$ cat config.mk
export PLATFORM = asap7
export DESIGN_NAME = piso_serializer_flat
export DESIGN_NICKNAME = d
export VERILOG_FILES = /design/src/rtl/piso_serializer_pkg.sv /design/src/rtl/piso_serializer_if.sv /design/src/rtl/piso_bit_counter.sv /design/src/rtl/piso_serializer.sv /design/src/flat_wrapper.sv
export SDC_FILE = /design/constraint.sdc
export NUM_CORES = 1
export LEC_CHECK = 0
export ABC_CLOCK_PERIOD_IN_PS = 791
export BUFFER_PORTS_ARGS = -buffer_cell BUFx4_ASAP7_75t_R
export CAP_MARGIN = 20
export CORE_AREA = 1 1 5.5 5.7
export CORNER = WC
export DETAILED_ROUTE_END_ITERATION = 12
export DIE_AREA = 0 0 6.5 6.7
export PLACE_DENSITY = 0.8
export SYNTH_ARGS = -nofsm -noshare
export SYNTH_HDL_FRONTEND = slang
export SYNTH_HIERARCHICAL = 1
export SYNTH_MINIMUM_KEEP_SIZE = 0
export SYNTH_SLANG_ARGS = --single-unit
$ cat constraint.sdc
# times in ps, capacitances in fF
create_clock -name clk -period 791 [get_ports clk]
set_input_delay 39.55 -clock clk [delete_from_list [all_inputs] [get_ports clk]]
set_output_delay 39.55 -clock clk [all_outputs]
set_load 2 [all_outputs]
$ cat src/rtl/piso_serializer_pkg.sv
// Shared definitions for the parallel-in / serial-out serializer:
// FSM state encoding and the frame-length helper.
package piso_serializer_pkg;

    typedef enum logic {
        ST_IDLE  = 1'b0,
        ST_SHIFT = 1'b1
    } state_e;

    // Number of serial bits per word: data bits plus the optional parity bit.
    function automatic int frame_len(input int width, input int parity_en);
        return width + ((parity_en != 0) ? 1 : 0);
    endfunction

endpackage

$ cat src/rtl/piso_serializer_if.sv
// Word handshake in, serial bit stream out. The producer side uses master;
// the serializer uses slave.
interface piso_serializer_if #(
    parameter int WIDTH = 8
);
    logic [WIDTH-1:0] din;
    logic             din_valid;
    logic             din_ready;
    logic             sout;
    logic             sout_valid;
    logic             sout_last;
    logic             busy;

    modport master (
        output din, din_valid,
        input  din_ready, sout, sout_valid, sout_last, busy
    );

    modport slave (
        input  din, din_valid,
        output din_ready, sout, sout_valid, sout_last, busy
    );
endinterface

$ cat src/rtl/piso_bit_counter.sv
// Position counter within a serial frame; tc flags the final bit.
module piso_bit_counter #(
    parameter int FRAME = 8
) (
    input  logic                         clk,
    input  logic                         rst,
    input  logic                         clear,
    input  logic                         inc,
    output logic [$clog2(FRAME+1)-1:0]   count,
    output logic                         tc
);
    localparam int CW = $clog2(FRAME + 1);
    localparam logic [CW-1:0] LAST = CW'(FRAME - 1);

    logic [CW-1:0] count_reg;

    // clear wins over inc so a new frame always starts from bit 0
    always_ff @(posedge clk) begin
        if (rst || clear) begin
            count_reg <= '0;
        end else if (inc) begin
            count_reg <= count_reg + CW'(1);
        end
    end

    assign count = count_reg;
    assign tc    = (count_reg == LAST);

endmodule

$ cat src/rtl/piso_serializer.sv
// Parallel-in / serial-out stage: accepts a word on valid/ready and emits it
// one bit per clock, optionally followed by an even-parity bit.
module piso_serializer
    import piso_serializer_pkg::*;
#(
    parameter int WIDTH     = 8,
    parameter int MSB_FIRST = 1,
    parameter int PARITY_EN = 0
) (
    input  logic              clk,
    input  logic              rst,
    piso_serializer_if.slave  bus
);
    localparam int FRAME = frame_len(WIDTH, PARITY_EN);
    localparam int CW    = $clog2(FRAME + 1);
    localparam logic [CW-1:0] LAST = CW'(FRAME - 1);

    state_e              state_reg;
    state_e              state_next;
    logic [FRAME-1:0]    frame_reg;
    logic [FRAME-1:0]    frame_word;
    logic [(2**CW)-1:0]  frame_ext;
    logic [CW-1:0]       count;
    logic [CW-1:0]       bit_idx;
    logic                tc;
    logic                in_shift;
    logic                last_bit;
    logic                din_ready;
    logic                accept;

    assign in_shift  = (state_reg == ST_SHIFT);
    assign last_bit  = in_shift & tc;
    assign din_ready = (state_reg == ST_IDLE) | last_bit;
    assign accept    = bus.din_valid & din_ready;

    // Frame word is stored in transmit order: bit FRAME-1 goes out first.
    for (genvar gi = 0; gi < WIDTH; gi++) begin : g_map
        localparam int SRC = (MSB_FIRST != 0) ? (WIDTH - 1 - gi) : gi;
        assign frame_word[FRAME-1-gi] = bus.din[SRC];
    end

    if (PARITY_EN != 0) begin : g_parity
        assign frame_word[0] = ^bus.din;
    end

    piso_bit_counter #(
        .FRAME (FRAME)
    ) u_bit_counter (
        .clk   (clk),
        .rst   (rst),
        .clear (accept | last_bit),
        .inc   (in_shift & ~tc),
        .count (count),
        .tc    (tc)
    );

    always_ff @(posedge clk) begin
        if (rst) begin
            state_reg <= ST_IDLE;
        end else begin
            state_reg <= state_next;
        end
    end

    always_comb begin
        state_next = state_reg;
        case (state_reg)
            ST_IDLE: begin
                if (accept) state_next = ST_SHIFT;
            end
            ST_SHIFT: begin
                if (tc && !accept) state_next = ST_IDLE;
            end
            default: state_next = ST_IDLE;
        endcase
    end

    // Loaded on accept and cleared when the frame ends without a follow-on word.
    always_ff @(posedge clk) begin
        if (rst) begin
            frame_reg <= '0;
        end else if (accept) begin
            frame_reg <= frame_word;
        end else if (last_bit) begin
            frame_reg <= '0;
        end
    end

    // Bits are picked by counter position; zero-extension keeps the index width exact.
    assign frame_ext = {{((2**CW) - FRAME){1'b0}}, frame_reg};
    assign bit_idx   = LAST - count;

    assign bus.din_ready  = din_ready;
    assign bus.sout       = in_shift & frame_ext[bit_idx];
    assign bus.sout_valid = in_shift;
    assign bus.sout_last  = last_bit;
    assign bus.busy       = in_shift;

endmodule

$ cat src/flat_wrapper.sv
// flat-port wrapper written by rule: the top's interface ports become plain ports
module piso_serializer_flat import piso_serializer_pkg::*;
#(
    parameter int WIDTH     = 8,
    parameter int MSB_FIRST = 1,
    parameter int PARITY_EN = 0
)
  (clk, rst, bus_din, bus_din_valid, bus_din_ready, bus_sout, bus_sout_valid, bus_sout_last, bus_busy);
  piso_serializer_if #(.WIDTH(WIDTH)) bus_i ();
  input  logic clk;
  input  logic rst;
  input wire logic [$bits(bus_i.din)-1:0] bus_din;
  input wire logic [$bits(bus_i.din_valid)-1:0] bus_din_valid;
  output wire logic [$bits(bus_i.din_ready)-1:0] bus_din_ready;
  output wire logic [$bits(bus_i.sout)-1:0] bus_sout;
  output wire logic [$bits(bus_i.sout_valid)-1:0] bus_sout_valid;
  output wire logic [$bits(bus_i.sout_last)-1:0] bus_sout_last;
  output wire logic [$bits(bus_i.busy)-1:0] bus_busy;
  assign bus_i.din = bus_din;
  assign bus_i.din_valid = bus_din_valid;
  assign bus_din_ready = bus_i.din_ready;
  assign bus_sout = bus_i.sout;
  assign bus_sout_valid = bus_i.sout_valid;
  assign bus_sout_last = bus_i.sout_last;
  assign bus_busy = bus_i.busy;
  piso_serializer #(.WIDTH(WIDTH), .MSB_FIRST(MSB_FIRST), .PARITY_EN(PARITY_EN)) u_core (.clk(clk), .rst(rst), .bus(bus_i));
endmodule
==> reports/results.ini, run 1 <==
[status]
status = finished, final reports clean

[cts]
cts_resized = 0
cts_tree = built
clk_pin_slew_ps = 38
cts_buffers = 3
holdBufCountCts = 0
clk_path_buf_depth = 2
clk_latency_ps = 61
cts.sinks = 13
postCtsSetupRepairBufs = 0
cts-root-buf = BUFx2
h-tree-depth = 1

[timing]
slew_violations = 0
fin_crit_sh = 0.569
finalHoldViolCount = 0
clock.fmax_ghz = 2.22
totalNegativeSetupSlack_ps = 0
worst_pin_slew_ps = 87.2
hold_ws_ps = 24.3
final.setup_skew_ps = 4.51
setup_violations = 0
relSlewSlack = 0.727
min_period_ps = 450
grt_setup_unrepaired = false

[grt]
grt_pass1_vias = 727
grt_overflow = 0
grt_use_total = 0.0535
grt_pass1_wl_um = 283
grt_start_max_net_pins = 11

[critical_path]
crit_family = simple AND/OR/NAND/NOR gates
crit_buf_inv = 1
crit_path_end_kind = flop
cpPeakStageDelay_ps = 114
path_class = reg -> reg
crit_fanout = 9
crit_required_ps = 839
cp-start-kind = flop
cp_cell_sequence = NOR2x2 -> AND3x1 -> NOR2x2 -> INVx5 -> OA21x2 -> NOR2x1 -> AND5x1 -> AO21x2
cp_slowest_cell = DFFHQNx1
cp.arrival_ps = 498
crit_top_cell = NOR2x2

[routing]
totalWireLength_um = 161
viasPerCell = 5.29
drcViolationCount = 0
post_drt_wl_per_cell_um = 1.19
drtPass1Iterations = 2
vias = 714
antenna_left = 0
drt-initial-drc-count = 3

[yosys]
yosys_most_used_dff = DFFHQNx1
syn_inst = 87
synth_commonest_cells = 13 x DFFHQNx1, 13 x NAND2x1, 13 x OA21x2
synth-seq-cells = 13
syn_nets = 98
synth.area.top_cells = DFFHQNx1 35%, NOR2x2 13%, OA21x2 12%
syn_area_per_cell_um2 = 0.125
yosysSeqAreaShare = 0.349
synth_cell_types = 21
synth_top_cell_by_area = DFFHQNx1
synth_area_um2 = 10.9
async_flop_share = 0
yosys_warnings = 34
yosysTopAreaCellShare = 0.349

[floorplanning]
core-area_um2 = 20.3
start_util = 0.534
die_y_um = 6.70
die_w_um = 6.50
io-pin-count = 16
dieArea_um2 = 43.6
rows = 17

[layout]
largest_register_ff_count = 8
diodes = 0
area_growth_pct = 20.4
nets = 113
drive_gt1_frac = 0.535
stdcell_count = 135

[worst_hold_path]
hold_path_class = in -> reg

[power]
leakagePower_nw = 163
total_power_mw = 0.0326
power.density_nw_per_um2 = 2500
peakVddDrop_uv = 786

[place]
hpwl_um = 126
port_buffers = 15
place_congestion = 0.479
place_inst = 131

[flow_run]
maxCapViolCount = 0

## stage by stage
| step | utilization | setup WS, ps | instance area [µm²] |
|---|---|---|---|
| global placement | 0.629 | 351 | 12.8 |
| detailed placement | 0.629 | 342 | 12.8 |
| CTS | 0.643 | 343 | 13.1 |
| finish | 0.643 | 341 | 13.1 |
| global route | 0.643 | 329 | 13.1 |
| floorplan | - | 349 | 10.9 |
## cells in the final DEF, fill, tap and decap left out
| cell | n |
|---|---|
| INVx1 | 10 |
| AND4x1 | 1 |
| INVx5 | 1 |
| OR3x1 | 2 |
| OA211x2 | 4 |
| AO21x1 | 2 |
| BUFx4 | 15 |
| INVx2 | 3 |
| INVx3 | 1 |
| AND3x1 | 3 |
| AND2x2 | 2 |
| NOR2x2 | 10 |
| BUFx2 | 4 |
| OA21x2 | 13 |
| AND5x1 | 1 |
| NOR2x1 | 1 |
| AO21x2 | 1 |
| DFFHQNx1 | 13 |
| OR4x1 | 1 |
| NAND2x1 | 13 |
## per-layer routing
layer,global-route usage,vias to the layer above,share of wire,wire length [µm]
M5,0.0369,0,0.068,11
M6,0,0,0,0
M7,0,-,0,0
M3,0.102,28,0.47,76
M1,-,304,-,-
M4,0.0253,13,0.062,10
M2,0.101,369,0.39,62
## logic make-up (layout without fill, tap and decap cells)
group	after synthesis	count (layout)	share of synthesized area
compound gates	20	20	0.191
simple gates	34	34	0.333
buf+inv	20	34	0.128
flops	13	13	0.349
## cell type report
type,instances,area (µm²)
multi-input cells,54,5.69
inverters,15,0.787
fillers,117,7.25
flip-flops and latches,13,3.79
clock buffers,4,0.292
repair buffers,15,1.53
well taps,34,0.991
## where the power goes
group | leakage, nW | switching (mW) | internal [mW]
sequential | 34.7 | 0.000579 | 0.0161
clock | 3.77 | 0.00494 | 0.00399
combinational | 125 | 0.00341 | 0.00348
total | 163 | 0.00892 | 0.0236
## path summary, 6_finish.rpt
path,startpoint,endpoint,slack [ps],cells after the start
setup / recovery,u_core/u_bit_counter/count[0],u_core/u_bit_counter/count[3],341,8
hold reg to reg,u_core/frame_reg[7],u_core/frame_reg[7],103,2
setup reg to reg,u_core/u_bit_counter/count[0],u_core/u_bit_counter/count[3],341,8
hold / removal,bus_din_valid,u_core/bus.busy,24,2
(Power assumes the default switching activity.)
==> run 2: changes to the inputs <==
Settings changed: ABC_CLOCK_PERIOD_IN_PS 791 to 435, CORE_AREA 1 1 5.5 5.7 to 1 1 5.6 5.8, DIE_AREA 0 0 6.5 6.7 to 0 0 6.6 6.8, PLACE_DENSITY 0.8 to 0.77.
Clock period 791 ps to 435 ps, I/O delays scaled along.
==> reports/results.ini, run 2 (synthesis gave the netlist of run 1 again) <==
[status]
status = finished, final reports clean

[layout]
stdcell_count = 138  ; +2.2%
largest_register_ff_count = 8  ; unchanged
drive_gt1_frac = 0.558  ; +0.0230
final_cell_mix = 15 x BUFx4, 13 x OA21x2, 13 x NAND2x1, 13 x DFFHQNx1
final_util = 0.641  ; -0.00272
layout_commonest_cell = BUFx4
nets = 116  ; +2.7%
diodes = 0  ; unchanged
area_growth_pct = 22.8
fill_cells = 127  ; +8.5%

[grt]
grt_overflow = 0  ; unchanged
grt_start_max_net_pins = 11  ; unchanged
grt_pass1_vias = 729  ; +0.28%
grt_pass1_wl_um = 289  ; +2.1%
grt_use_total = 0.0534  ; -0.0000931

[cts]
holdBufCountCts = 0  ; unchanged
cts.sinks = 13  ; unchanged
h-tree-depth = 1  ; unchanged
clk_pin_slew_ps = 35  ; -3 ps
cts-root-buf = BUFx2
cts_tree = built
clk_latency_ps = 60  ; about the same
clk_path_buf_depth = 2  ; unchanged
cts_buffers = 3  ; unchanged

[routing]
wl_m2_um = 68  ; +9.7%
drtPass1Iterations = 3  ; +1
route.m4.wl_um = 12  ; +20%
post_drt_wl_per_cell_um = 1.15  ; -3.4%
vias = 694  ; -2.8%
drcViolationCount = 0  ; unchanged
dr_wl_m3_um = 71  ; -6.6%
totalWireLength_um = 159  ; -1.2%
viasPerCell = 5.03  ; -4.9%
antenna_left = 0  ; unchanged
drt-initial-drc-count = 19  ; +16

[critical_path]
path_class = reg -> reg
cp.arrival_ps = 481  ; -17 ps
r2r-start = u_core/u_bit_counter/count[0]
crit_fanout = 9  ; unchanged
crit_path_end_kind = flop
cpPeakStageDelay_ps = 86  ; -29 ps
reg2reg_slack_ps = 16  ; -325 ps
cp_slowest_cell = DFFHQNx1
cp-start-kind = flop
crit_required_ps = 497  ; -342 ps
crit_top_cell = NOR2x2
timing.rr.end = u_core/u_bit_counter/count[3]
rr_worst_depth = 9  ; +1
cp_cell_sequence = BUFx3 -> NOR2x2 -> AND3x2 -> NOR2x2 -> INVx5 -> OA21x2 -> NOR2x1 -> AND5x1 -> AO21x2

[worst_hold_path]
hold_path_class = in -> reg
hp-start = bus_din_valid
min_to = u_core/bus.busy
hold_depth = 2  ; unchanged

[timing]
finalHoldViolCount = 0  ; unchanged
final.setup_skew_ps = 3.30  ; -1.21 ps
clock.fmax_ghz = 2.38  ; +7.4%
fin_crit_sh = 0.964  ; +0.395
worst_pin_slew_ps = 76.6  ; -10.6 ps
relSlewSlack = 0.761  ; +0.0333
setup_ws_ps = 15.7  ; -325 ps
min_period_ps = 419  ; -30.9 ps
setup_violations = 0  ; unchanged
slew_violations = 0  ; unchanged

[place]
place_ws_ps = 25.1  ; -317 ps
place_inst = 133  ; +1.5%
hpwl_um = 128  ; +1.4%
place_congestion = 0.474  ; -1.1%
port_buffers = 15  ; unchanged

[floorplanning]
start_util = 0.522  ; -0.0127
dieArea_um2 = 44.9  ; +3.1%
die_y_um = 6.80  ; +1.5%
core-area_um2 = 20.8  ; +2.4%
rows = 17  ; unchanged
die_w_um = 6.60  ; +1.5%
io-pin-count = 16  ; unchanged

[power]
peakVddDrop_uv = 1530  ; +95%
power.density_nw_per_um2 = 4450  ; +78%
leakagePower_nw = 169  ; +3.8%

[flow_run]
maxCapViolCount = 0  ; unchanged

## run 2: changes by cell type in the layout (fill, tap and decap cells not counted)
cell    change
BUFx3       +1
INVx2       -1
BUFx2       +2
AND3x1      -1
INVx3       +1
AND3x2      +1
## run 2: worst max-delay path, delay by kind of cell (launching register included)
family                 cells  cell delay (ps)
and+or+nand+nor            5              192
AOI/OAI and AO/OA          2               90
DFF                        1               86
buffers and inverters      2               52
## run 2: repair_timing
item	in CTS	in global routing
resized for setup	0	1
setup endpoints to repair	0	1
setup buffers	0	1
## run 2: cell type report
type / count / area (µm²) / share of cell area
timing repair buffer: 18 / 1.76 / 0.132
multi-input combinational: 54 / 5.70 / 0.427
tap: 34 / 0.991 / 0.0743
inverter: 15 / 0.802 / 0.0601
sequential: 13 / 3.79 / 0.284
clock buffer: 4 / 0.292 / 0.0219
## run 2: per-layer routing
layer  share of wire  global-route usage  up-vias
M1                 -                   -      310
M2              0.43               0.122      349
M3              0.45              0.0906       25
M4             0.075              0.0229       10
M5             0.050              0.0291        0
M6                 0                   0        0
M7                 0                   0        -
## run 2: where the power goes
group          internal, mW  total, mW  switching (mW)
clock network       0.00725     0.0159         0.00863
registers            0.0293     0.0302        0.000888
logic               0.00668     0.0132         0.00643
## run 2: worst max-delay path by stage
stage                             startpoint                       endpoint  slack, ps  cells past startpoint
2_1_floorplan  u_core/u_bit_counter/count[0]  u_core/u_bit_counter/count[3]          3                      9
3_3_place_gp   u_core/u_bit_counter/count[1]  u_core/u_bit_counter/count[3]         31                      8
3_5_place_dp   u_core/u_bit_counter/count[1]  u_core/u_bit_counter/count[3]         25                      8
4_1_cts        u_core/u_bit_counter/count[0]                       bus_sout          4                      7
5_1_grt        u_core/u_bit_counter/count[0]  u_core/u_bit_counter/count[3]         -1                      9
6_report       u_core/u_bit_counter/count[0]  u_core/u_bit_counter/count[3]         16                      9
## run 2: metrics by stage
stage | power [mW] | hold WS, ps | setup TNS [ps] | cell area [µm²]
2_1_floorplan | 0.0418 | 38.9 | 0 | 10.9
3_3_place_gp | 0.0442 | 78.5 | 0 | 12.9
3_5_place_dp | 0.0443 | 78.5 | 0 | 12.9
4_1_cts | 0.0596 | 5.71 | 0 | 13.2
5_1_grt | 0.0613 | 4.27 | -1.03 | 13.3
6_report | 0.0593 | 7.84 | 0 | 13.3
==> run 3: changes to the inputs <==
Settings changed: REMOVE_ABC_BUFFERS set to 1.
==> reports/results.ini, run 3 (synthesis gave the netlist of run 1 again) <==
[floorplanning]
die_w_um = 6.60  ; unchanged
die_y_um = 6.80  ; unchanged
core-area_um2 = 20.8  ; unchanged
dieArea_um2 = 44.9  ; unchanged
rows = 17  ; unchanged
io-pin-count = 16  ; unchanged
start_util = 0.522  ; unchanged

[routing]
viasPerCell = 5.17  ; +2.8%
drt-initial-drc-count = 15  ; -4
post_drt_wl_per_cell_um = 1.16  ; +0.43%
drtPass1Iterations = 2  ; -1
drcViolationCount = 0  ; unchanged
totalWireLength_um = 162  ; +1.9%
vias = 724  ; +4.3%
antenna_left = 0  ; unchanged

[place]
port_buffers = 15  ; unchanged
hpwl_um = 126  ; -1.8%
place_congestion = 0.485  ; +2.4%
place_inst = 134  ; +0.75%
place_ws_ps = 42.6  ; +17.5 ps

[power]
leakagePower_nw = 172  ; +1.9%
total_power_mw = 0.0660  ; +11%
power.density_nw_per_um2 = 4860  ; +9.4%
peakVddDrop_uv = 2350  ; +53%

[layout]
diodes = 0  ; unchanged
stdcell_count = 140  ; +1.4%
largest_register_ff_count = 8  ; unchanged
layout_commonest_cell = BUFx4
area_growth_pct = 25.0
drive_gt1_frac = 0.557  ; -0.00109
fill_cells = 118  ; -7.1%
nets = 118  ; +1.7%
multi_input_area_um2 = 5.69  ; -0.26%
final_cell_mix = 15 x BUFx4, 13 x OA21x2, 13 x NAND2x1, 13 x DFFHQNx1
seq_area_um2 = 3.79  ; unchanged

[critical_path]
crit_end = bus_sout
cp.arrival_ps = 395  ; -86 ps
cp_slowest_cell = DFFHQNx1
cp-startpoint = u_core/u_bit_counter/count[0]
timing.rr.end = u_core/u_bit_counter/count[3]
crit_path_end_kind = output pin
r2r-start = u_core/u_bit_counter/count[1]
crit_fanout = 5  ; -4
rr_worst_depth = 9  ; unchanged
crit_required_ps = 413  ; -84 ps
path_class = reg -> out
cp-start-kind = flop
cp_cell_sequence = BUFx2 -> INVx3 -> INVx1 -> OA211x2 -> OR3x1 -> AND4x1 -> BUFx4
cpPeakStageDelay_ps = 87  ; about the same
reg2reg_slack_ps = 23  ; +7 ps

[cts]
h-tree-depth = 1  ; unchanged
cts_tree = built
clk_path_buf_depth = 2  ; unchanged
cts.sinks = 13  ; unchanged
cts_resized = 0  ; unchanged
clk_latency_ps = 63  ; +3 ps
cts_buffers = 3  ; unchanged
clk_pin_slew_ps = 41  ; +6 ps
cts-root-buf = BUFx2

[worst_hold_path]
hold_path_class = in -> reg
hp-start = bus_din_valid

[timing]
worst_pin_slew_ps = 74.2  ; -2.36 ps
slew_violations = 0  ; unchanged
clock.fmax_ghz = 2.40  ; +0.51%
min_period_ps = 417  ; -2.13 ps
setup_ws_ps = 17.8  ; +2.13 ps
final.setup_skew_ps = 5.39  ; +2.09 ps
totalNegativeSetupSlack_ps = 0  ; unchanged
finalHoldViolCount = 0  ; unchanged
setup_violations = 0  ; unchanged
grt_setup_unrepaired = false
hold_ws_ps = 4.19  ; -3.65 ps
fin_crit_sh = 0.959  ; -0.00489
relSlewSlack = 0.768  ; +0.00738

[grt]
grt_start_max_net_pins = 11  ; unchanged
grt_overflow = 0  ; unchanged
grt_use_total = 0.0528  ; -0.000685
grt_pass1_vias = 773  ; +6.0%
grt_pass1_wl_um = 290  ; +0.35%

[flow_run]
maxCapViolCount = 0  ; unchanged

[status]
status = finished, final reports clean

run 3: cell type report:
type | count | share of cell area
Multi-Input combinational cell | 54 | 0.419
Sequential cell | 13 | 0.279
Timing Repair Buffer | 20 | 0.140
Tap cell | 34 | 0.0730
Inverter | 15 | 0.0580
Clock buffer | 4 | 0.0311
run 3: worst max-delay path, delay by kind of cell, from the launching register on:
family / cells / cell delay, ps
and+or+nand+nor: 2 / 74
AOI/OAI and AO/OA: 1 / 55
buffers and inverters: 4 / 118
DFF: 1 / 87
run 3: power breakdown:
part,switching [mW],internal (mW),total [mW],leakage [nW]
clock network,0.00945,0.0130,0.0225,7.07
logic,0.00647,0.00681,0.0134,131
registers,0.000869,0.0292,0.0301,34.7
total,0.0168,0.0491,0.0660,172
run 3: routing by layer:
metal	vias up	global-route usage	wire length, µm
M7	-	0	0
M6	0	0	0
M5	0	0.0171	6
M4	13	0.0391	14
M3	35	0.107	79
M2	362	0.0954	61
M1	314	-	-
run 3: metrics by stage:
stage | cell area, µm² | util
2_1_floorplan | 10.3 | -
3_3_place_gp | 13.0 | 0.625
3_5_place_dp | 13.0 | 0.625
4_1_cts | 13.5 | 0.648
5_1_grt | 13.6 | 0.652
6_report | 13.6 | 0.652
run 3: timing repair:
action / 4_1_cts / 5_1_grt
endpoints found under the hold margin: 0 / 0
hold buffers: 0 / 0
endpoints found under the setup margin: 1 / 1
setup buffers: 1 / 1
run 3: how the worst min path moves through the flow:
stage,endpoint,slack [ps],cells after the start
2_1_floorplan,u_core/frame_reg[0],15,1
3_3_place_gp,u_core/bus.busy,79,2
3_5_place_dp,u_core/bus.busy,79,2
4_1_cts,u_core/bus.busy,1,2
5_1_grt,u_core/bus.busy,0.03,2
6_report,u_core/bus.busy,4,2
